Note: the PDK is modified. The flow below ran on IHP SG13G2 with a modified .lib file, in which the cells' delays, pin capacitances and power were randomly rescaled. The results are therefore not those of the original IHP SG13G2. The other PDK files (.lef, .gds, wire RC) are unchanged.

## config.mk

```make
export PLATFORM = ihp-sg13g2
export DESIGN_NAME = m_dram_axi_master
export DESIGN_NICKNAME = d
export VERILOG_FILES = /design/src/rtl/m_dram_axi_master.sv
export SDC_FILE = /design/constraint.sdc
export NUM_CORES = 1
export LEC_CHECK = 0
export ABC_AREA = 1
export BUFFER_PORTS_ARGS = -buffer_cell sg13g2_buf_2
export CORE_MARGIN = 35
export CORE_UTILIZATION = 52
export CTS_CLUSTER_DIAMETER = 50
export DETAILED_ROUTE_END_ITERATION = 12
export GPL_ROUTABILITY_DRIVEN = 0
export GPL_TIMING_DRIVEN = 0
export LIB_FILES = /design/modified/sg13g2_stdcell_typ_1p20V_25C.lib
export MAX_ROUTING_LAYER = Metal4
export PLACE_DENSITY = 0.89
export SYNTH_ARGS = -nofsm -noshare
export SYNTH_HDL_FRONTEND = slang
export SYNTH_SLANG_ARGS = --single-unit
```

## constraint.sdc

```tcl
create_clock -name ui_clk -period 2.6 [get_ports ui_clk]
set_input_delay 0.39 -clock ui_clk [delete_from_list [all_inputs] [get_ports ui_clk]]
set_output_delay 0.39 -clock ui_clk [all_outputs]
set_load 0.05 [all_outputs]
```

## src/rtl/m_dram_axi_master.sv

```systemverilog
// ----------------------------------------------------------------------------
// m_dram_axi_master
//
// Single-outstanding AXI4 master that sits between the core memory port and
// the MIG AXI slave, entirely in the MIG user clock domain. Each accepted
// request becomes exactly one single-beat AXI4 transaction (write: AW+W then B,
// read: AR then R). Completion is reported on a one-cycle rsp_valid strobe.
// No request is accepted before DRAM calibration has completed.
//
// Optional feature: define DRAM_RESP_CHECK_EN to enable the sticky err flag
// (non-OKAY bresp/rresp or a read beat without rlast). Without the macro err
// is tied low and the response/last fields are ignored.
//
// Ports
//   ui_clk, ui_rst          clock, synchronous active-high reset
//   init_calib_complete     MIG calibration done; gates req_ready only
//   req_*                   request channel (valid/ready, we, addr, wdata, wstrb)
//   rsp_valid, rsp_rdata    one-cycle completion strobe and read data
//   err                     sticky response error (DRAM_RESP_CHECK_EN only)
//   s_axi_aw*/w*/b*         AXI4 write address / data / response channels
//   s_axi_ar*/r*            AXI4 read address / data channels
// ----------------------------------------------------------------------------
module m_dram_axi_master #(
    parameter int         APP_ADDR_WIDTH = 28,
    parameter int         APP_DATA_WIDTH = 128,
    parameter int         APP_MASK_WIDTH = 16,
    parameter logic [3:0] AXI_ID         = 4'd0
) (
    input  logic                      ui_clk,
    input  logic                      ui_rst,
    input  logic                      init_calib_complete,

    input  logic                      req_valid,
    output logic                      req_ready,
    input  logic                      req_we,
    input  logic [APP_ADDR_WIDTH-1:0] req_addr,
    input  logic [APP_DATA_WIDTH-1:0] req_wdata,
    input  logic [APP_MASK_WIDTH-1:0] req_wstrb,

    output logic                      rsp_valid,
    output logic [APP_DATA_WIDTH-1:0] rsp_rdata,
    output logic                      err,

    output logic [3:0]                s_axi_awid,
    output logic [APP_ADDR_WIDTH-1:0] s_axi_awaddr,
    output logic [7:0]                s_axi_awlen,
    output logic [2:0]                s_axi_awsize,
    output logic [1:0]                s_axi_awburst,
    output logic                      s_axi_awlock,
    output logic [3:0]                s_axi_awcache,
    output logic [2:0]                s_axi_awprot,
    output logic [3:0]                s_axi_awqos,
    output logic                      s_axi_awvalid,
    input  logic                      s_axi_awready,

    output logic [APP_DATA_WIDTH-1:0] s_axi_wdata,
    output logic [APP_MASK_WIDTH-1:0] s_axi_wstrb,
    output logic                      s_axi_wlast,
    output logic                      s_axi_wvalid,
    input  logic                      s_axi_wready,

    input  logic [3:0]                s_axi_bid,
    input  logic [1:0]                s_axi_bresp,
    input  logic                      s_axi_bvalid,
    output logic                      s_axi_bready,

    output logic [3:0]                s_axi_arid,
    output logic [APP_ADDR_WIDTH-1:0] s_axi_araddr,
    output logic [7:0]                s_axi_arlen,
    output logic [2:0]                s_axi_arsize,
    output logic [1:0]                s_axi_arburst,
    output logic                      s_axi_arlock,
    output logic [3:0]                s_axi_arcache,
    output logic [2:0]                s_axi_arprot,
    output logic [3:0]                s_axi_arqos,
    output logic                      s_axi_arvalid,
    input  logic                      s_axi_arready,

    input  logic [3:0]                s_axi_rid,
    input  logic [APP_DATA_WIDTH-1:0] s_axi_rdata,
    input  logic [1:0]                s_axi_rresp,
    input  logic                      s_axi_rlast,
    input  logic                      s_axi_rvalid,
    output logic                      s_axi_rready
);

    typedef enum logic [2:0] {
        ST_IDLE,
        ST_WR,
        ST_WR_B,
        ST_RD_AR,
        ST_RD_R
    } state_t;

    state_t                    state_reg;
    logic [APP_ADDR_WIDTH-1:0] addr_reg;
    logic [APP_DATA_WIDTH-1:0] wdata_reg;
    logic [APP_MASK_WIDTH-1:0] wstrb_reg;
    logic [APP_DATA_WIDTH-1:0] rsp_rdata_reg;
    logic                      awvalid_reg;
    logic                      wvalid_reg;
    logic                      bready_reg;
    logic                      arvalid_reg;
    logic                      rready_reg;
    logic                      rsp_valid_reg;

    // A channel counts as done once its valid has already been retired, or
    // when its handshake lands this cycle. awvalid/wvalid are raised together
    // on accept, so a low valid inside ST_WR means that beat already went out.
    logic aw_done;
    logic w_done;
    assign aw_done = !awvalid_reg || s_axi_awready;
    assign w_done  = !wvalid_reg  || s_axi_wready;

    // The only combinational output. Held low while the completion strobe is
    // out so the core never sees accept and response in the same cycle.
    assign req_ready = (state_reg == ST_IDLE) && !rsp_valid_reg &&
                       init_calib_complete && !ui_rst;

    // Fixed single-beat, 16-byte, INCR, modifiable/bufferable attributes.
    assign s_axi_awid    = AXI_ID;
    assign s_axi_awaddr  = addr_reg;
    assign s_axi_awlen   = 8'd0;
    assign s_axi_awsize  = 3'b100;
    assign s_axi_awburst = 2'b01;
    assign s_axi_awlock  = 1'b0;
    assign s_axi_awcache = 4'b0011;
    assign s_axi_awprot  = 3'b000;
    assign s_axi_awqos   = 4'd0;
    assign s_axi_awvalid = awvalid_reg;

    assign s_axi_wdata   = wdata_reg;
    assign s_axi_wstrb   = wstrb_reg;
    assign s_axi_wlast   = 1'b1;
    assign s_axi_wvalid  = wvalid_reg;

    assign s_axi_bready  = bready_reg;

    assign s_axi_arid    = AXI_ID;
    assign s_axi_araddr  = addr_reg;
    assign s_axi_arlen   = 8'd0;
    assign s_axi_arsize  = 3'b100;
    assign s_axi_arburst = 2'b01;
    assign s_axi_arlock  = 1'b0;
    assign s_axi_arcache = 4'b0011;
    assign s_axi_arprot  = 3'b000;
    assign s_axi_arqos   = 4'd0;
    assign s_axi_arvalid = arvalid_reg;

    assign s_axi_rready  = rready_reg;

    assign rsp_valid     = rsp_valid_reg;
    assign rsp_rdata     = rsp_rdata_reg;

    always_ff @(posedge ui_clk) begin
        if (ui_rst) begin
            state_reg     <= ST_IDLE;
            addr_reg      <= '0;
            wdata_reg     <= '0;
            wstrb_reg     <= '0;
            rsp_rdata_reg <= '0;
            awvalid_reg   <= 1'b0;
            wvalid_reg    <= 1'b0;
            bready_reg    <= 1'b0;
            arvalid_reg   <= 1'b0;
            rready_reg    <= 1'b0;
            rsp_valid_reg <= 1'b0;
        end else begin
            rsp_valid_reg <= 1'b0;
            case (state_reg)
                ST_IDLE: begin
                    if (req_valid && req_ready) begin
                        // Beats are 16 bytes; the low nibble is never sent.
                        addr_reg <= {req_addr[APP_ADDR_WIDTH-1:4], 4'b0000};
                        if (req_we) begin
                            wdata_reg   <= req_wdata;
                            wstrb_reg   <= req_wstrb;
                            awvalid_reg <= 1'b1;
                            wvalid_reg  <= 1'b1;
                            state_reg   <= ST_WR;
                        end else begin
                            arvalid_reg <= 1'b1;
                            state_reg   <= ST_RD_AR;
                        end
                    end
                end
                ST_WR: begin
                    if (s_axi_awready) begin
                        awvalid_reg <= 1'b0;
                    end
                    if (s_axi_wready) begin
                        wvalid_reg <= 1'b0;
                    end
                    if (aw_done && w_done) begin
                        bready_reg <= 1'b1;
                        state_reg  <= ST_WR_B;
                    end
                end
                ST_WR_B: begin
                    if (s_axi_bvalid) begin
                        bready_reg    <= 1'b0;
                        rsp_valid_reg <= 1'b1;
                        state_reg     <= ST_IDLE;
                    end
                end
                ST_RD_AR: begin
                    if (s_axi_arready) begin
                        arvalid_reg <= 1'b0;
                        rready_reg  <= 1'b1;
                        state_reg   <= ST_RD_R;
                    end
                end
                ST_RD_R: begin
                    if (s_axi_rvalid) begin
                        rready_reg    <= 1'b0;
                        rsp_rdata_reg <= s_axi_rdata;
                        rsp_valid_reg <= 1'b1;
                        state_reg     <= ST_IDLE;
                    end
                end
                default: begin
                    state_reg <= ST_IDLE;
                end
            endcase
        end
    end

`ifdef DRAM_RESP_CHECK_EN
    // bready/rready are held high for the whole of their states, so a valid
    // seen in that state is the handshake.
    logic err_reg;
    always_ff @(posedge ui_clk) begin
        if (ui_rst) begin
            err_reg <= 1'b0;
        end else if ((state_reg == ST_WR_B && s_axi_bvalid && s_axi_bresp != 2'b00) ||
                     (state_reg == ST_RD_R && s_axi_rvalid &&
                      (s_axi_rresp != 2'b00 || !s_axi_rlast))) begin
            err_reg <= 1'b1;
        end
    end
    assign err = err_reg;

    logic unused_ok;
    assign unused_ok = ^{req_addr[3:0], s_axi_bid, s_axi_rid};
`else
    assign err = 1'b0;

    logic unused_ok;
    assign unused_ok = ^{req_addr[3:0], s_axi_bid, s_axi_rid,
                         s_axi_bresp, s_axi_rresp, s_axi_rlast};
`endif

endmodule
```

## ihp-sg13g2_excerpts/config.mk

```make
# Some lines of ihp-sg13g2/config.mk
# A value set with ?= is a default, which the design's own settings replace.
export DONT_USE_CELLS += \
sg13g2_lgcp_1 \
sg13g2_sighold \
sg13g2_slgcp_1 \
sg13g2_dfrbp_2
export MIN_ROUTING_LAYER    ?= Metal2
export MAX_ROUTING_LAYER    ?= Metal5
```

## ihp-sg13g2_excerpts/tech.lef

```lef
# Some lines of ihp-sg13g2/lef/sg13g2_tech.lef
LAYER Metal2
  TYPE ROUTING ;
  DIRECTION VERTICAL ;
  PITCH 0.48 ;
  WIDTH 0.20 ;
END Metal2
LAYER Metal3
  TYPE ROUTING ;
  DIRECTION HORIZONTAL ;
  PITCH 0.42 ;
  WIDTH 0.20 ;
END Metal3
LAYER Metal4
  TYPE ROUTING ;
  DIRECTION VERTICAL ;
  PITCH 0.48 ;
  WIDTH 0.20 ;
END Metal4
LAYER Metal5
  TYPE ROUTING ;
  DIRECTION HORIZONTAL ;
  PITCH 0.42 ;
  WIDTH 0.20 ;
END Metal5
# Some lines of ihp-sg13g2/lef/sg13g2_stdcell.lef
SITE CoreSite
  CLASS CORE ;
  SIZE 0.48 BY 3.78 ;
END CoreSite
```

## ihp-sg13g2_excerpts/setRC.tcl

```tcl
# Some lines of ihp-sg13g2/setRC.tcl
# kohm/um and pF/um, for estimates until the routed wires are extracted.
set_layer_rc -layer Metal2 -resistance 2.53519E-03 -capacitance 1.69121E-04
set_layer_rc -layer Metal3 -resistance 1.54329E-03 -capacitance 1.82832E-04
set_layer_rc -layer Metal4 -resistance 6.31424E-04 -capacitance 1.66454E-04
set_layer_rc -layer Metal5 -resistance 6.84051E-04 -capacitance 8.57431E-05
set_wire_rc -signal -resistance 2.07259E-03 -capacitance 1.73072E-04
set_wire_rc -clock -resistance 2.48603E-03 -capacitance 1.44812E-04
```

## ihp-sg13g2_excerpts/modified/cells.lib

```liberty
/* modified .lib (not the original values) */
/* Excerpt of the modified library that the flow read. Cells: for some kinds of gate, the type with
   the most instances after synthesis of run 1. Some cells of the worst setup path after layout of
   run 1 are included. Delay tables are given for some arcs of that path, cut to the rows and
   columns near its slews and loads. Further tables are examples, with their first few index points
   only. Other cells, attributes and tables are omitted. */
/* /design/modified/sg13g2_stdcell_typ_1p20V_25C.lib (modified) */
library (sg13g2_stdcell_typ_1p20V_25C) {
  delay_model : table_lookup;
  capacitive_load_unit (1,pf);
  leakage_power_unit : "1pW";
  time_unit : "1ns";
  voltage_unit : "1V";
  nom_voltage : 1.2;
  power_lut_template (POWER_7x7ds1) {
    variable_1 : input_transition_time;
    variable_2 : total_output_net_capacitance;
  }
  lu_table_template (TIMING_DELAY_7x7ds1) {
    variable_1 : input_net_transition;
    variable_2 : total_output_net_capacitance;
  }
  power_lut_template (passive_POWER_7x1ds1) {
    variable_1 : input_transition_time;
  }
  cell (sg13g2_a21oi_1) {
    area : 9.072;
    cell_leakage_power : 174.005;
    pin (Y) {
      direction : "output";
      function : "!((A1*A2)+B1)";
      timing () {
        related_pin : "A1";
        timing_sense : negative_unate;
        timing_type : combinational;
        cell_rise (TIMING_DELAY_7x7ds1) {
          index_1 ("0.0186, 0.0966, 0.174");
          index_2 ("0.001, 0.0234");
          values ( \
            "0.0290843, 0.110796", \
            "0.0450416, 0.13092", \
            "0.0537767, 0.14784" \
          );
        }
      }
    }
    pin (A1) {
      direction : "input";
      capacitance : 0.00268239;
    }
    pin (A2) {
      direction : "input";
      capacitance : 0.00271405;
    }
    pin (B1) {
      direction : "input";
      capacitance : 0.00256168;
    }
  }
  cell (sg13g2_and2_1) {
    area : 9.072;
    cell_leakage_power : 155.499;
    pin (X) {
      direction : "output";
      function : "(A*B)";
      timing () {
        related_pin : "A";
        timing_sense : positive_unate;
        timing_type : combinational;
        cell_rise (TIMING_DELAY_7x7ds1) {
          index_1 ("0.0186, 0.0966, 0.174");
          index_2 ("0.001, 0.0234, 0.039");
          values ( \
            "0.0510491, 0.104013, 0.137664", \
            "0.0758351, 0.129549, 0.163141", \
            "0.0921005, 0.14645, 0.180217" \
          );
        }
      }
    }
    pin (A) {
      direction : "input";
      capacitance : 0.00264426;
    }
    pin (B) {
      direction : "input";
      capacitance : 0.00263756;
    }
  }
  cell (sg13g2_buf_1) {
    area : 7.2576;
    cell_leakage_power : 111.42;
    pin (X) {
      direction : "output";
      function : "A";
      timing () {
        related_pin : "A";
        timing_sense : positive_unate;
        timing_type : combinational;
        cell_rise (TIMING_DELAY_7x7ds1) {
          index_1 ("0.0186, 0.0966");
          index_2 ("0.0234, 0.039, 0.0648, 0.108, 0.18");
          values ( \
            "0.0761079, 0.104868, 0.152341, 0.23164, 0.363804", \
            "0.0984905, 0.127298, 0.174695, 0.254116, 0.386216" \
          );
        }
        cell_fall (TIMING_DELAY_7x7ds1) {
          index_1 ("0.0186, 0.0966, 0.174");
          index_2 ("0.0234, 0.039, 0.0648");
          values ( \
            "0.0712081, 0.0942308, 0.132111", \
            "0.0938098, 0.116876, 0.154787", \
            "0.107886, 0.131025, 0.169036" \
          );
        }
      }
      internal_power () {
        related_pin : "A";
        rise_power (POWER_7x7ds1) {
          index_1 ("0.0186, 0.0966, 0.174");
          index_2 ("0.001, 0.0234");
          values ( \
            "0.00691445, 0.00741055", \
            "0.00658609, 0.00699272", \
            "0.00663206, 0.00693036" \
          );
        }
      }
    }
    pin (A) {
      direction : "input";
      capacitance : 0.00210495;
    }
  }
  cell (sg13g2_buf_4) {
    area : 14.5152;
    pin (X) {
      direction : "output";
      function : "A";
      timing () {
        related_pin : "A";
        timing_sense : positive_unate;
        timing_type : combinational;
        cell_fall (TIMING_DELAY_7x7ds1) {
          index_1 ("0.0186, 0.0966");
          index_2 ("0.001, 0.0936");
          values ( \
            "0.0412134, 0.0835864", \
            "0.0658978, 0.108936" \
          );
        }
      }
    }
    pin (A) {
      direction : "input";
      capacitance : 0.003443;
    }
  }
  cell (sg13g2_buf_8) {
    area : 23.5872;
    pin (X) {
      direction : "output";
      function : "A";
      timing () {
        related_pin : "A";
        timing_sense : positive_unate;
        timing_type : combinational;
        cell_rise (TIMING_DELAY_7x7ds1) {
          index_1 ("0.0186, 0.0966, 0.174, 0.3294, 0.6408");
          index_2 ("0.001, 0.1872");
          values ( \
            "0.0368745, 0.0849493", \
            "0.0618278, 0.110679", \
            "0.0780622, 0.128209", \
            "0.101537, 0.154629", \
            "0.133903, 0.193303" \
          );
        }
      }
    }
    pin (A) {
      direction : "input";
      capacitance : 0.00796618;
    }
  }
  cell (sg13g2_dfrbpq_1) {
    area : 48.9888;
    cell_leakage_power : 530.937;
    pin (Q) {
      direction : "output";
      function : "IQ";
      timing () {
        related_pin : "CLK";
        timing_sense : non_unate;
        timing_type : rising_edge;
        cell_rise (TIMING_DELAY_7x7ds1) {
          index_1 ("0.0186, 0.0966");
          index_2 ("0.001, 0.0234, 0.039");
          values ( \
            "0.106292, 0.150658, 0.180113", \
            "0.13184, 0.176597, 0.206131" \
          );
        }
      }
    }
    pin (CLK) {
      direction : "input";
      capacitance : 0.00232653;
      internal_power () {
        rise_power (passive_POWER_7x1ds1) {
          index_1 ("0.0186, 0.0966, 0.174");
          values ( \
            "0.0108259, 0.0104473, 0.0104732" \
          );
        }
      }
    }
    pin (D) {
      direction : "input";
      capacitance : 0.00119248;
    }
    pin (RESET_B) {
      direction : "input";
      capacitance : 0.00427279;
    }
    ff (IQ,IQN) {
      clear : "RESET_B'";
      clocked_on : "CLK";
      next_state : "D";
    }
  }
  cell (sg13g2_inv_1) {
    area : 5.4432;
    cell_leakage_power : 85.6844;
    pin (Y) {
      direction : "output";
      function : "!(A)";
    }
    pin (A) {
      direction : "input";
      capacitance : 0.0025807;
    }
  }
  cell (sg13g2_inv_2) {
    area : 7.2576;
    pin (Y) {
      direction : "output";
      function : "!(A)";
      timing () {
        related_pin : "A";
        timing_sense : negative_unate;
        timing_type : combinational;
        cell_rise (TIMING_DELAY_7x7ds1) {
          index_1 ("0.0186, 0.0966, 0.174");
          index_2 ("0.001, 0.0468");
          values ( \
            "0.0205641, 0.0969474", \
            "0.038713, 0.145723", \
            "0.0475255, 0.184121" \
          );
        }
      }
    }
    pin (A) {
      direction : "input";
      capacitance : 0.00510739;
    }
  }
  cell (sg13g2_nand2_1) {
    area : 7.2576;
    cell_leakage_power : 109.682;
    pin (Y) {
      direction : "output";
      function : "!(A*B)";
    }
    pin (A) {
      direction : "input";
      capacitance : 0.00265506;
    }
    pin (B) {
      direction : "input";
      capacitance : 0.00273987;
    }
  }
  cell (sg13g2_nand2_2) {
    area : 10.8864;
    pin (Y) {
      direction : "output";
      function : "!(A*B)";
      timing () {
        related_pin : "A";
        timing_sense : negative_unate;
        timing_type : combinational;
        cell_fall (TIMING_DELAY_7x7ds1) {
          index_1 ("0.0186, 0.0966, 0.174");
          index_2 ("0.001, 0.0468");
          values ( \
            "0.0305349, 0.141336", \
            "0.0535306, 0.186874", \
            "0.0665053, 0.226427" \
          );
        }
      }
    }
    pin (A) {
      direction : "input";
      capacitance : 0.00514429;
    }
    pin (B) {
      direction : "input";
      capacitance : 0.00525608;
    }
  }
  cell (sg13g2_nor2_1) {
    area : 7.2576;
    cell_leakage_power : 106.142;
    pin (Y) {
      direction : "output";
      function : "!(A+B)";
      timing () {
        related_pin : "B";
        timing_sense : negative_unate;
        timing_type : combinational;
        cell_rise (TIMING_DELAY_7x7ds1) {
          index_1 ("0.0186, 0.0966, 0.174");
          index_2 ("0.001, 0.0234, 0.039");
          values ( \
            "0.030836, 0.146059, 0.22444", \
            "0.0507369, 0.176774, 0.255241", \
            "0.0614866, 0.205711, 0.285298" \
          );
        }
      }
      internal_power () {
        related_pin : "B";
        rise_power (POWER_7x7ds1) {
          index_1 ("0.0186, 0.0966");
          index_2 ("0.001, 0.0234");
          values ( \
            "0.00229732, 0.00272701", \
            "0.00221153, 0.00246651" \
          );
        }
      }
    }
    pin (A) {
      direction : "input";
      capacitance : 0.00246295;
    }
    pin (B) {
      direction : "input";
      capacitance : 0.00236444;
    }
  }
  cell (sg13g2_tiehi) {
    area : 7.2576;
    cell_leakage_power : 96.9704;
    pin (L_HI) {
      direction : "output";
      function : "1";
    }
  }
}
```

Results with the modified .lib:
# After elaboration in Yosys (flattened, before gate mapping)

Cells that the tools add are included.

Register bits after elaboration: 305
Latch bits: 0
Bits in writable memories: 0
Bits in read-only memories: 0
Input port bits: 323
Output and inout port bits: 395
Memories kept: 0

Add/sub/neg operators: 0
Multiply operators: 0
Divide/modulo/power cells: 0
Magnitude comparators: 0
Equality and inequality tests: 13
Shifts and indexed selects: 0
Muxes and demuxes: 26
Bitwise gates (word level): 0
Reduce and logical (&&, ||, !) cells: 25

Operators by type and width:

| cell                 | count |
|---|---|
| $ne A2 B2 Y1 const B | 8 |
| $mux W3              | 5 |
| $pmux W3 S5          | 1 |
| $mux W1              | 13 |
| $pmux W1 S2          | 6 |
| $reduce_and A4 Y1    | 3 |
| $reduce_and A3 Y1    | 3 |
| $reduce_bool A2 Y1   | 4 |
| $eq A3 B2 Y1 const B | 2 |
| $logic_and A1 B1 Y1  | 5 |
| $reduce_and A5 Y1    | 1 |
| $logic_not A1 Y1     | 4 |
| $reduce_and A2 Y1    | 2 |
| $eq A3 B1 Y1 const B | 1 |
| $eq A3 B3 Y1 const B | 1 |
| $logic_not A3 Y1     | 1 |
| $logic_or A1 B1 Y1   | 2 |
| $mux W2              | 1 |
| $ne A2 B1 Y1 const B | 1 |

# Logic depth before layout (Yosys ltp)

Gate-level depths: netlist of run 1.

Word-level depth: 7
Mapped depth: 12
Mapped depth without buffers: 8

# Worst setup path after synthesis of run 1

Ideal clock, no wire load.

Path kind: input-to-output
From: input port ui_rst
To: output port req_ready
Data arrival time: 0.855 ns
Required time: 2.210 ns
Setup slack: 1.355 ns
Stages on the path: 4
Buffers on the path: 1
Cells stage by stage: buf_4 > nor2_1 > nand2_2 > nor2_1

Word-level cells in the longest chain between the ends: 2

Ends and longest elaborated chain:

| item                | line | RTL |
|---|---|---|
| start: declaration  | 30   | `input logic ui_rst,` |
| $logic_not A1 Y1    | 118  | `init_calib_complete && !ui_rst;` |
| $logic_and A1 B1 Y1 | 118  |  |
| end: declaration    | 34   | `output logic req_ready,` |

No other way between the ends.

# Worst setup path in the final report of run 1

From: input port ui_rst
To: register wdata_reg[35] (netlist: s_axi_wdata[35])

Word-level cells in the longest chain between the ends: 4

Ends and longest elaborated chain:

| item                        | line | RTL |
|---|---|---|
| $logic_not A1 Y1            | 118  |  |
| $logic_and A1 B1 Y1         | 118  |  |
| $logic_and A1 B1 Y1         | 172  | `if (req_valid && req_ready) begin` |
| $reduce_and A3 Y1 (no line) | -    |  |
| end signal: assignment      | 176  | `wdata_reg <= req_wdata;` |
| end: declaration            | 97   | `logic [APP_DATA_WIDTH-1:0] wdata_reg;` |

Several ways; a longest one is shown, not always the timed one.
A chain may end at the register's enable or synchronous reset.

# Cells and area after synthesis of run 1, for the excerpt's cell types

Instances and area:

| library cell                  | count | area (um^2) |
|---|---|---|
| nor2_1                        | 601   | 4361.8 |
| dfrbpq_1                      | 305   | 14941.6 |
| buf_1                         | 158   | 1146.7 |
| inv_1                         | 19    | 103.4 |
| buf_8                         | 15    | 353.8 |
| a21oi_1                       | 12    | 108.9 |
| nand2_1                       | 5     | 36.3 |
| nand2_2                       | 3     | 32.7 |
| buf_4                         | 1     | 14.5 |
| and2_1                        | 1     | 9.1 |
| inv_2                         | 1     | 7.3 |
| tiehi                         | 1     | 7.3 |
| types not in the excerpt (10) | 327   | 3460.1 |
| total                         | 1449  | 24583.3 |

# Worst setup path after layout of run 1, arc by arc

With extracted wires. A load is pins plus wire; the timer also models wire resistance, so a delay can differ from the table's value at that load.

Path kind: input-to-reg
Arrival at the input port: 0.3900 ns

Arcs:

| library cell | pins   | edges        | input wire delay (ns) | input slew (ns) | output load (pF) | arc delay (ns) | arrival at the output (ns) |
|---|---|---|---|---|---|---|---|
| buf_4        | A to X | fall to fall | 0.0001                | 0.0003          | 0.0218           | 0.0447         | 0.4348 |
| buf_1        | A to X | fall to fall | 0.0003                | 0.0197          | 0.0613           | 0.1256         | 0.5607 |
| nor2_1       | B to Y | fall to rise | 0.0016                | 0.1280          | 0.0105           | 0.1118         | 0.6741 |
| nand2_2      | A to Y | rise to fall | 0.0001                | 0.1012          | 0.0096           | 0.0797         | 0.7539 |
| nor3_2       | C to Y | fall to rise | 0.0000                | 0.0581          | 0.0044           | 0.0640         | 0.8180 |
| buf_2        | A to X | rise to rise | 0.0000                | 0.0602          | 0.0421           | 0.0913         | 0.9094 |
| nand2_2      | A to Y | rise to fall | 0.0003                | 0.0627          | 0.0166           | 0.0856         | 0.9952 |
| inv_2        | A to Y | fall to rise | 0.0002                | 0.0721          | 0.0091           | 0.0502         | 1.0455 |
| buf_8        | A to X | rise to rise | 0.0001                | 0.0395          | 0.0170           | 0.0477         | 1.0932 |
| buf_1        | A to X | rise to rise | 0.0003                | 0.0150          | 0.1146           | 0.2408         | 1.3344 |
| buf_16       | A to X | rise to rise | 0.0034                | 0.3087          | 0.0280           | 0.1020         | 1.4398 |
| buf_1        | A to X | rise to rise | 0.0001                | 0.0229          | 0.0719           | 0.1660         | 1.6059 |
| buf_8        | A to X | rise to rise | 0.0012                | 0.1954          | 0.0167           | 0.0855         | 1.6926 |
| buf_1        | A to X | rise to rise | 0.0002                | 0.0200          | 0.0353           | 0.0980         | 1.7908 |
| nor2_1       | B to Y | rise to fall | 0.0002                | 0.0985          | 0.0095           | 0.0632         | 1.8542 |
| nor3_2       | C to Y | fall to rise | 0.0001                | 0.0435          | 0.0083           | 0.0756         | 1.9300 |

Data arrival time: 1.9301 ns
Required time: 2.6985 ns
Setup slack: 0.7684 ns

Results with the modified .lib:
==> summary.txt, run 1 <==
CP Data Arrival Time = 1.93 ns
R2R setup slack = 1.00 ns
remaining routing DRC violations = 0
total wire length = 95600 um
post-cts sizing count = 0
Area Growth Syn to Fin = 47.9%
post-route minimum period = 1.83 ns
Synth Instances = 1449
Hold Crit Class = register to register
clk slew on worst S/H paths = 0.02 ns
Num CTS Buffers = 53
vias in the first global route = 14000
worst reg-to-reg path cell count = 14
PortBufs = 631
leakage = 1200 nW
Worst Skew = 0.0133 ns
total die area = 0.0826 mm2
Fin Setup TNS = 0 ns
first-pass GRT wire length = 128000 um
Compound-Gate Fraction of Synth Area = 0.00613
total number of vias = 14500
worst r2r dst = s_axi_wdata[35]$_SDFFE_PP0P_
initial antenna violation count = 0
drt wl/cell = 36.3 um
io pins = 718
total core area = 0.0459 mm2
antenna diode count = 0
Rel. slew slack = 0.877
combinational share of power = 0.081
Initial Utilization = 0.535
switching power = 0.00214 W
max-fanout violation count = 0
max_cap viols = 0
max-slew violation count = 0
hpwl dp = 78000 um
Cell Pwr Density = 349 mW/mm2
Via density = 5.51
Clock Power Share = 0.411
die width = 287 um
Yosys Warn Count = 1
Worst VDD drop = 9.08 mV
internal power = 0.0105 W
nets@finish = 2927
CTS tree = done
Post-CTS Hold Buffers = 0
drt first pass iters = 4
commonest non-fill, non-tap cells in the layout = 661 x buf_2, 601 x nor2_1, 314 x tiehi
crit end category = register
worst r2r src = state_reg[0]$_SDFFE_PP0P_
n_taps = 0
Routed Antenna Nets = 0
Clock Root Buffer = buf_8
endpoints failing hold = 0
H-Tree Depth = 3
WP data required = 2.70 ns
largest net degree at the start of global routing = 9
sequential area share after synthesis = 0.608
Hold WS = 0.186 ns
DR iter-0 viols = 1187
final setup vio count = 0
unrepaired setup endpoints after global routing = no
# rows = 56
Final period util = 0.704
end point of the worst hold path = s_axi_arvalid$_SDFFE_PP0P_
Clk Latency, worst-skew pair = 0.20 ns
Simple-Gate Fraction of Synth Area = 0.311
crit path max fanout = 8
number of library cell types mapped by synthesis = 22
total track usage = 0.198
outcome = complete, no violations
Flop pwr share = 0.508
Total Power = 0.0127 W
number of synthesized register bits = 305
mux cell area share after synthesis = 0
XOR/XNOR Fraction of Synth Area = 0
Switching Fraction = 0.169
setup bufs post-CTS = 0
Post-Syn Area per Cell = 17.0 um2
CTS Sinks = 305
Hold Path Origin = s_axi_arvalid$_SDFFE_PP0P_
CP Launch Type = input port
f_max = 546 MHz
largest family of logic cells by synthesized area = simple AND/OR/NAND/NOR gates
fraction of layout cells with a size suffix above 1 = 0.309
Mapped Area = 0.0246 mm2
clk buf depth = 3
WHS Path Cells = 2
die height = 287 um
grt ovf = 0
commonest non-fill, non-tap cell in the layout = buf_2
kind of critical path = input port to register
slew at the pin with the worst max-slew slack = 0.309 ns
cell type report:
type / instances / area (um2)
sequential: 305 / 14900
fill: 1796 / 9570
multi-input combinational: 930 / 7800
timing repair buffer: 729 / 6440
tie: 373 / 2710
clock buffer: 73 / 2580
buffer: 192 / 1710
inverter: 20 / 111
clock inverter: 9 / 68.9
through the flow:
step	cell area (um2)	setup slack, ns	util	cells
floorplan	27300	1.35	-	1820
global placement	33000	1.35	0.719	2451
detailed placement	33700	0.570	0.734	2549
CTS	36400	0.781	0.792	2631
global route	36400	0.644	0.792	2631
finish	36400	0.768	0.792	2631
critical path: stages:
cell and delay, ns:
buf_4 0.04, buf_1 0.13, nor2_1 0.11, nand2_2 0.08, nor3_2 0.06, buf_2 0.09
nand2_2 0.09, inv_2 0.05, buf_8 0.05, buf_1 0.24, buf_16 0.10, buf_1 0.17
buf_8 0.09, buf_1 0.10, nor2_1 0.06, nor3_2 0.08
routing by layer:
metal   GRT usage  vias to the layer above  share of wire  wire length [um]
Metal1          -                     6788              -                 -
Metal3      0.224                      784           0.44             42000
Metal4    0.00680                        0          0.062              5920
Metal2      0.357                     6922           0.50             47600
Metal5          -                        -              0                 0
logic make-up (layout without fill, tap and decap cells):
group | count (synthesis) | count (layout)
other cells | 2 | 373
compound gates | 15 | 15
simple gates | 915 | 915
buf+inv | 212 | 1023
flops | 305 | 305
cells in the mapped netlist (all sizes together):
| cell type | number | area share |
|---|---|---|
| nor2 | 602 | 0.18 |
| dfrbpq | 305 | 0.61 |
| nor3 | 302 | 0.13 |
| buf | 192 | 0.070 |
| inv | 20 | 0.0045 |
| a21oi | 12 | 0.0044 |
| nand2 | 8 | 0.0028 |
| a221oi | 2 | 0.0012 |
| a21o | 1 | 0.00052 |
| and2 | 1 | 0.00037 |
| nand3 | 1 | 0.00037 |
| nor2b | 1 | 0.00037 |
| tiehi | 1 | 0.00030 |
| tielo | 1 | 0.00030 |
worst max-delay path by stage:
| stage | depth (start not counted) | slack [ns] | startpoint | endpoint |
|---|---|---|---|---|
| 2_1_floorplan | 4 | 1.35 | ui_rst | req_ready |
| 3_3_place_gp | 10 | 1.35 | ui_rst | s_axi_wdata[34]$_SDFFE_PP0P_ |
| 3_5_place_dp | 16 | 0.57 | ui_rst | s_axi_wdata[35]$_SDFFE_PP0P_ |
| 4_1_cts | 16 | 0.78 | ui_rst | s_axi_wdata[35]$_SDFFE_PP0P_ |
| 5_1_grt | 16 | 0.64 | ui_rst | s_axi_wdata[35]$_SDFFE_PP0P_ |
| 6_report | 16 | 0.77 | ui_rst | s_axi_wdata[35]$_SDFFE_PP0P_ |
power by group through the flow:
stage | Combinational (W) | Clock (W) | Sequential (W)
floorplan | 0.000387 | 0 | 0.00664
global placement | 0.000936 | 0 | 0.00647
detailed placement | 0.000983 | 0 | 0.00647
CTS | 0.000995 | 0.00521 | 0.00644
global route | 0.00109 | 0.00538 | 0.00645
finish | 0.00103 | 0.00521 | 0.00644
No activity file was read; power rests on OpenSTA's default activity.
==> run 2: changes to the inputs <==
- ABC_AREA: 1 -> 0
- CORE_UTILIZATION: 52 -> 48
- PLACE_DENSITY: 0.89 -> 0.82
- clock period: 2.6 -> 1.73 ns (I/O delays scaled with it)
Results with the modified .lib:
==> run 2 against run 1 <==
  * Via count fell by 6.9%
  * Cell area rose by 1.7%
  * Largest power group unchanged
  * Critical endpoint is now s_axi_wdata[46]$_SDFFE_PP0P_
  * Worst hold slack got worse by 0.018 ns
  * Total power rose by 57%
  * Count of clock-buffer cells in the layout fell by 4
  * Largest cell class unchanged
  * Synthesized cell count fell by 0.21%
  * Clock power rose by 53%
  * Routed wire length fell by 6.1%
  * Global-route usage fell by 2.5 points
  * Sequential cell count did not move
  * Sequential share of layout area fell by 0.67 points
  * Sequential power rose by 52%
==> summary.txt, run 2 <==
outcome = complete, no violations
synth cell count leaders = 536 x nand2_1, 305 x dfrbpq_1, 245 x a21oi_1
Switching Fraction = 0.179
Mapped Area = 0.0251 mm2
worst path bufs/invs = 9
Final period util = 0.937
crit path max fanout = 8
DR WL Metal4 = 4270 um
Via density = 5.12
CP top delay family = buffers and inverters
PortBufs = 632
Worst Skew = 0.00677 ns
count leader, synth = nand2_1
Slowest-stage cell, CP = or3_1
Routed Antenna Nets = 0
kind of critical path = register to register
f_max = 617 MHz
max-fanout violation count = 0
endpoints failing hold = 0
post-place setup slack = -0.243 ns
CP Launch Type = register
Post-Syn Area per Cell = 17.3 um2
first-pass GRT wire length = 122000 um
nets@finish = 2931
CTS Sinks = 305
clk buf depth = 3
Flop pwr share = 0.492
leakage = 1610 nW
fraction of layout cells with a size suffix above 1 = 0.346
max-slew violation count = 0
total number of vias = 13500
total die area = 0.0891 mm2
worst reg-to-reg path cell count = 14
Metal3 routed WL = 37700 um
post-synth top area share = 0.596
antenna diode count = 0
total wire length = 89800 um
Hold Path Origin = s_axi_wready
crit-path max cell delay = 0.16 ns
sequential area share after synthesis = 0.596
Clock Power Share = 0.401
area leader, netlist = dfrbpq_1
remaining routing DRC violations = 0
synth top area cells = dfrbpq_1 60%, nand2_1 16%, a21oi_1 8.9%
FILL cells = 2337
post-route setup slack = 0.110 ns
clk slew on worst S/H paths = 0.02 ns
crit end category = register
max_cap viols = 0
Clock Root Buffer = buf_8
post-route minimum period = 1.62 ns
crit path cell chain = buf_8 > or3_1 > nor4_2 > buf_4 > buf_1 > and2_2 > buf_16 > buf_2 > buf_16 > buf_2 > buf_16 > buf_1 > nand2_2 > a21oi_2
slew at the pin with the worst max-slew slack = 0.188 ns
Initial Utilization = 0.493
Yosys Warn Count = 1
combinational share of power = 0.107
end point of the worst hold path = s_axi_wvalid$_SDFFE_PP0P_
Post-synth top flop = dfrbpq_1
Area Growth Syn to Fin = 47.5%
WHS Path Cells = 2
Worst VDD drop = 20.3 mV
drt first pass iters = 4
commonest non-fill, non-tap cells in the layout = 671 x buf_2, 536 x nand2_1, 314 x tiehi
# rows = 59
hpwl dp = 77400 um
final core utilization = 0.727
worst r2r src = state_reg[2]$_SDFFE_PP0P_
Cell Pwr Density = 538 mW/mm2
Metal2 wire length = 47800 um
internal power = 0.0163 W
total track usage = 0.173
final setup vio count = 0
Rel. slew slack = 0.925
n_taps = 0
CTS tree = done
number of synthesized register bits = 305
Hold Crit Class = input port to register
total core area = 0.0508 mm2
Synth Instances = 1446
die height = 298 um
switching power = 0.00356 W
R2R setup slack = 0.11 ns
drt wl/cell = 34.1 um
largest net degree at the start of global routing = 9
worst r2r dst = s_axi_wdata[46]$_SDFFE_PP0P_
Clk Latency, worst-skew pair = 0.19 ns
initial antenna violation count = 0
vias in the first global route = 13600
Post-CTS Hold Buffers = 0
crit-path most repeated cell = buf_16
unrepaired setup endpoints after global routing = no
number of library cell types mapped by synthesis = 29
io pins = 718
WP data required = 1.83 ns
grt ovf = 0
die width = 298 um
setup bufs post-CTS = 0
commonest non-fill, non-tap cell in the layout = buf_2
DR iter-0 viols = 919
CP Data Arrival Time = 1.72 ns
H-Tree Depth = 3
Num CTS Buffers = 57
## run 2: repair_timing
action                                  CTS  global route
gates resized for setup                   2             3
endpoints found under the setup margin   48            17
pin swaps                                 0             0
## run 2: worst max path at each step
stage                                         start                            end  slack (ns)  cells after the start
after floorplan                 init_calib_complete  s_axi_araddr[10]$_SDFFE_PP0P_        0.71                      6
after global placement          init_calib_complete   s_axi_wdata[66]$_SDFFE_PP0P_        0.67                     10
after detailed placement        init_calib_complete   s_axi_wdata[66]$_SDFFE_PP0P_       -0.24                     14
after CTS                 state_reg[2]$_SDFFE_PP0P_   s_axi_wdata[66]$_SDFFE_PP0P_        0.04                     14
after global routing      state_reg[2]$_SDFFE_PP0P_   s_axi_wdata[46]$_SDFFE_PP0P_       0.006                     14
final                     state_reg[2]$_SDFFE_PP0P_   s_axi_wdata[46]$_SDFFE_PP0P_        0.11                     14
## run 2: cells by family after synthesis
logic type             synth area share
buffers and inverters            0.0830
AND/OR/NAND/NOR                   0.193
flip-flops                        0.596
AO/OA/AOI/OAI                     0.127
other                          0.000579
multiplexers                   0.000724
## run 2: routing by layer
layer | vias to the layer above | GRT usage | share of wire
Metal5 | - | - | 0
Metal2 | 6277 | 0.316 | 0.53
Metal4 | 0 | 0.00888 | 0.048
Metal1 | 6802 | - | -
Metal3 | 408 | 0.189 | 0.42
## run 2: stage by stage
stage	std cells	instance area [um2]	TNS (ns)	total power, W	hold WS, ns
finish	2635	37000	0	0.0199	0.168
global route	2635	37000	0	0.0203	0.149
CTS	2635	37000	0	0.0199	0.155
detailed placement	2549	34200	-9.49	0.0119	0.187
global placement	2449	33500	0	0.0118	0.186
floorplan	1817	27700	0	0.0111	0.266
## run 2: power groups by stage
| stage | Sequential (W) | Clock (W) | Combinational [W] |
|---|---|---|---|
| floorplan | 0.0101 | 0 | 0.000962 |
| global placement | 0.00982 | 0 | 0.00198 |
| detailed placement | 0.00983 | 0 | 0.00208 |
| CTS | 0.00978 | 0.00798 | 0.00209 |
| global route | 0.00980 | 0.00824 | 0.00227 |
| finish | 0.00979 | 0.00796 | 0.00212 |
## run 2: cell type report
class	instances	area, um2	share of cell area
timing repair buffer	732	6470	0.175
sequential	305	14900	0.404
buffer	194	2040	0.0552
clock buffer	69	2590	0.0700
clock inverter	17	160	0.00432
tie	373	2710	0.0732
inverter	7	38.1	0.00103
multi-input combinational	938	8020	0.217
## run 2: worst reg2reg max path, stage delays in order, from the launching register on
cell	delay, ns
dfrbpq_1	0.12
buf_8	0.05
or3_1	0.16
nor4_2	0.11
buf_4	0.08
buf_1	0.11
and2_2	0.12
buf_16	0.05
buf_2	0.13
buf_16	0.08
buf_2	0.16
buf_16	0.09
buf_1	0.14
nand2_2	0.10
a21oi_2	0.04
==> run 3: changes to the inputs <==
- ABC_AREA: 0 -> 1
- PLACE_DENSITY: 0.82 -> 0.83
Results with the modified .lib:
==> run 3 against run 2 <==
  * Critical endpoint is now s_axi_wdata[64]$_SDFFE_PP0P_
  * Utilization decreased by 0.57 points
  * Critical path depth increased by 2
  * Die area decreased by 1.4%
==> summary.txt, run 3 (synthesis results as in run 1) <==
Cell Pwr Density = 523 mW/mm2
switching power = 0.00316 W
Rel. slew slack = 0.923
Clock Root Buffer = buf_8
outcome = complete, no violations
endpoints failing hold = 0
Worst VDD drop = 14.1 mV
H-Tree Depth = 3
commonest non-fill, non-tap cell in the layout = buf_2
crit end category = register
setup bufs post-CTS = 0
crit path max fanout = 8
total wire length = 89600 um
clk buf depth = 3
Num CTS Buffers = 55
total track usage = 0.175
combinational share of power = 0.080
total core area = 0.0504 mm2
Final period util = 0.874
final setup vio count = 0
R2R setup slack = 0.26 ns
n_taps = 0
drt wl/cell = 34.1 um
total number of vias = 13500
largest net degree at the start of global routing = 9
Flop pwr share = 0.509
final core utilization = 0.721
# rows = 59
commonest non-fill, non-tap cells in the layout = 657 x buf_2, 601 x nor2_1, 314 x tiehi
f_max = 662 MHz
post-place setup slack = -0.113 ns
PortBufs = 631
non-filler instance count after layout = 2629
Via density = 5.13
WP data required = 1.83 ns
Switching Fraction = 0.166
CTS Sinks = 305
Area Growth Syn to Fin = 47.9%
initial antenna violation count = 0
drt first pass iters = 5
post-route minimum period = 1.51 ns
hpwl dp = 77300 um
max-slew violation count = 0
grt ovf = 0
slew at the pin with the worst max-slew slack = 0.193 ns
remaining routing DRC violations = 0
Routed Antenna Nets = 0
nets@finish = 2929
max-fanout violation count = 0
DR iter-0 viols = 993
Hold Crit Class = input port to register
dpl cells = 2549
post-route setup slack = 0.219 ns
leakage = 1620 nW
die height = 296 um
Clock Power Share = 0.410
clk slew on worst S/H paths = 0.02 ns
first-pass GRT wire length = 122000 um
CP Launch Type = input port
max_cap viols = 0
antenna diode count = 0
Total Power = 0.0190 W
die width = 296 um
total die area = 0.0878 mm2
io pins = 718
unrepaired setup endpoints after global routing = no
internal power = 0.0158 W
Worst Skew = 0.00803 ns
CP Data Arrival Time = 1.61 ns
vias in the first global route = 13600
kind of critical path = input port to register
fraction of layout cells with a size suffix above 1 = 0.309
Clk Latency, worst-skew pair = 0.19 ns
CTS tree = done
Initial Utilization = 0.488
[run 3: cell types whose count changed in the layout (fill, tap and decap cells not counted), sizes merged, moves of 2 or more]
cell	previous run	this run
buf	995	990
a21oi	305	12
o21ai	4	0
nor2	7	602
nand2	598	8
inv	24	31
nor2b	3	1
nor3	7	302
nand2b	4	0
[run 3: per-layer routing]
layer	up-vias	GRT usage	wire (um)
Metal5	-	-	0
Metal2	6247	0.308	46000
Metal4	0	0.00610	3860
Metal1	6782	-	-
Metal3	453	0.204	39700
[run 3: critical path: stages]
cell,delay [ns]
buf_4,0.04
buf_1,0.11
nor2_1,0.11
nand2_2,0.08
nor3_2,0.06
buf_2,0.09
nand2_2,0.07
inv_2,0.05
buf_8,0.05
buf_2,0.14
buf_16,0.08
buf_1,0.16
buf_8,0.09
buf_1,0.10
nor2_1,0.06
nor3_2,0.07
[run 3: final timing paths]
kind / endpoint / start / depth (start not counted)
worst max-delay path: s_axi_wdata[64]$_SDFFE_PP0P_ / ui_rst / 16
worst min-delay path: s_axi_wvalid$_SDFFE_PP0P_ / s_axi_wready / 2
worst max register to register: s_axi_wdata[64]$_SDFFE_PP0P_ / state_reg[0]$_SDFFE_PP0P_ / 14
worst min register to register: s_axi_bready$_SDFFE_PP0P_ / s_axi_bready$_SDFFE_PP0P_ / 2
[run 3: per-stage QoR]
stage | hold WS (ns) | area, um2 | setup TNS, ns
floorplan | 0.262 | 27300 | 0
global placement | 0.181 | 33000 | 0
detailed placement | 0.184 | 33700 | -3.69
CTS | 0.150 | 36400 | 0
global route | 0.142 | 36400 | 0
finish | 0.172 | 36400 | 0
[run 3: area by class of cell]
cell class | instances | area, um2
buffer | 192 | 1710
clock buffer | 69 | 2560
clock inverter | 11 | 90.7
fill | 2271 | 14100
inverter | 20 | 111
multi-input combinational | 930 | 7800
sequential | 305 | 14900
tie | 373 | 2710
timing repair buffer | 729 | 6440
[run 3: power groups by stage]
stage | clock (W) | combinational (W) | sequential (W)
final | 0.00780 | 0.00153 | 0.00968
after CTS | 0.00781 | 0.00149 | 0.00968
after floorplan | 0 | 0.000581 | 0.00998
after global routing | 0.00805 | 0.00163 | 0.00969
after global placement | 0 | 0.00142 | 0.00972
after detailed placement | 0 | 0.00148 | 0.00972
[run 3: repair_timing]
action | CTS | global route
gates resized for setup | 0 | 1
endpoints found under the setup margin | 0 | 13
hold buffers | 0 | 0
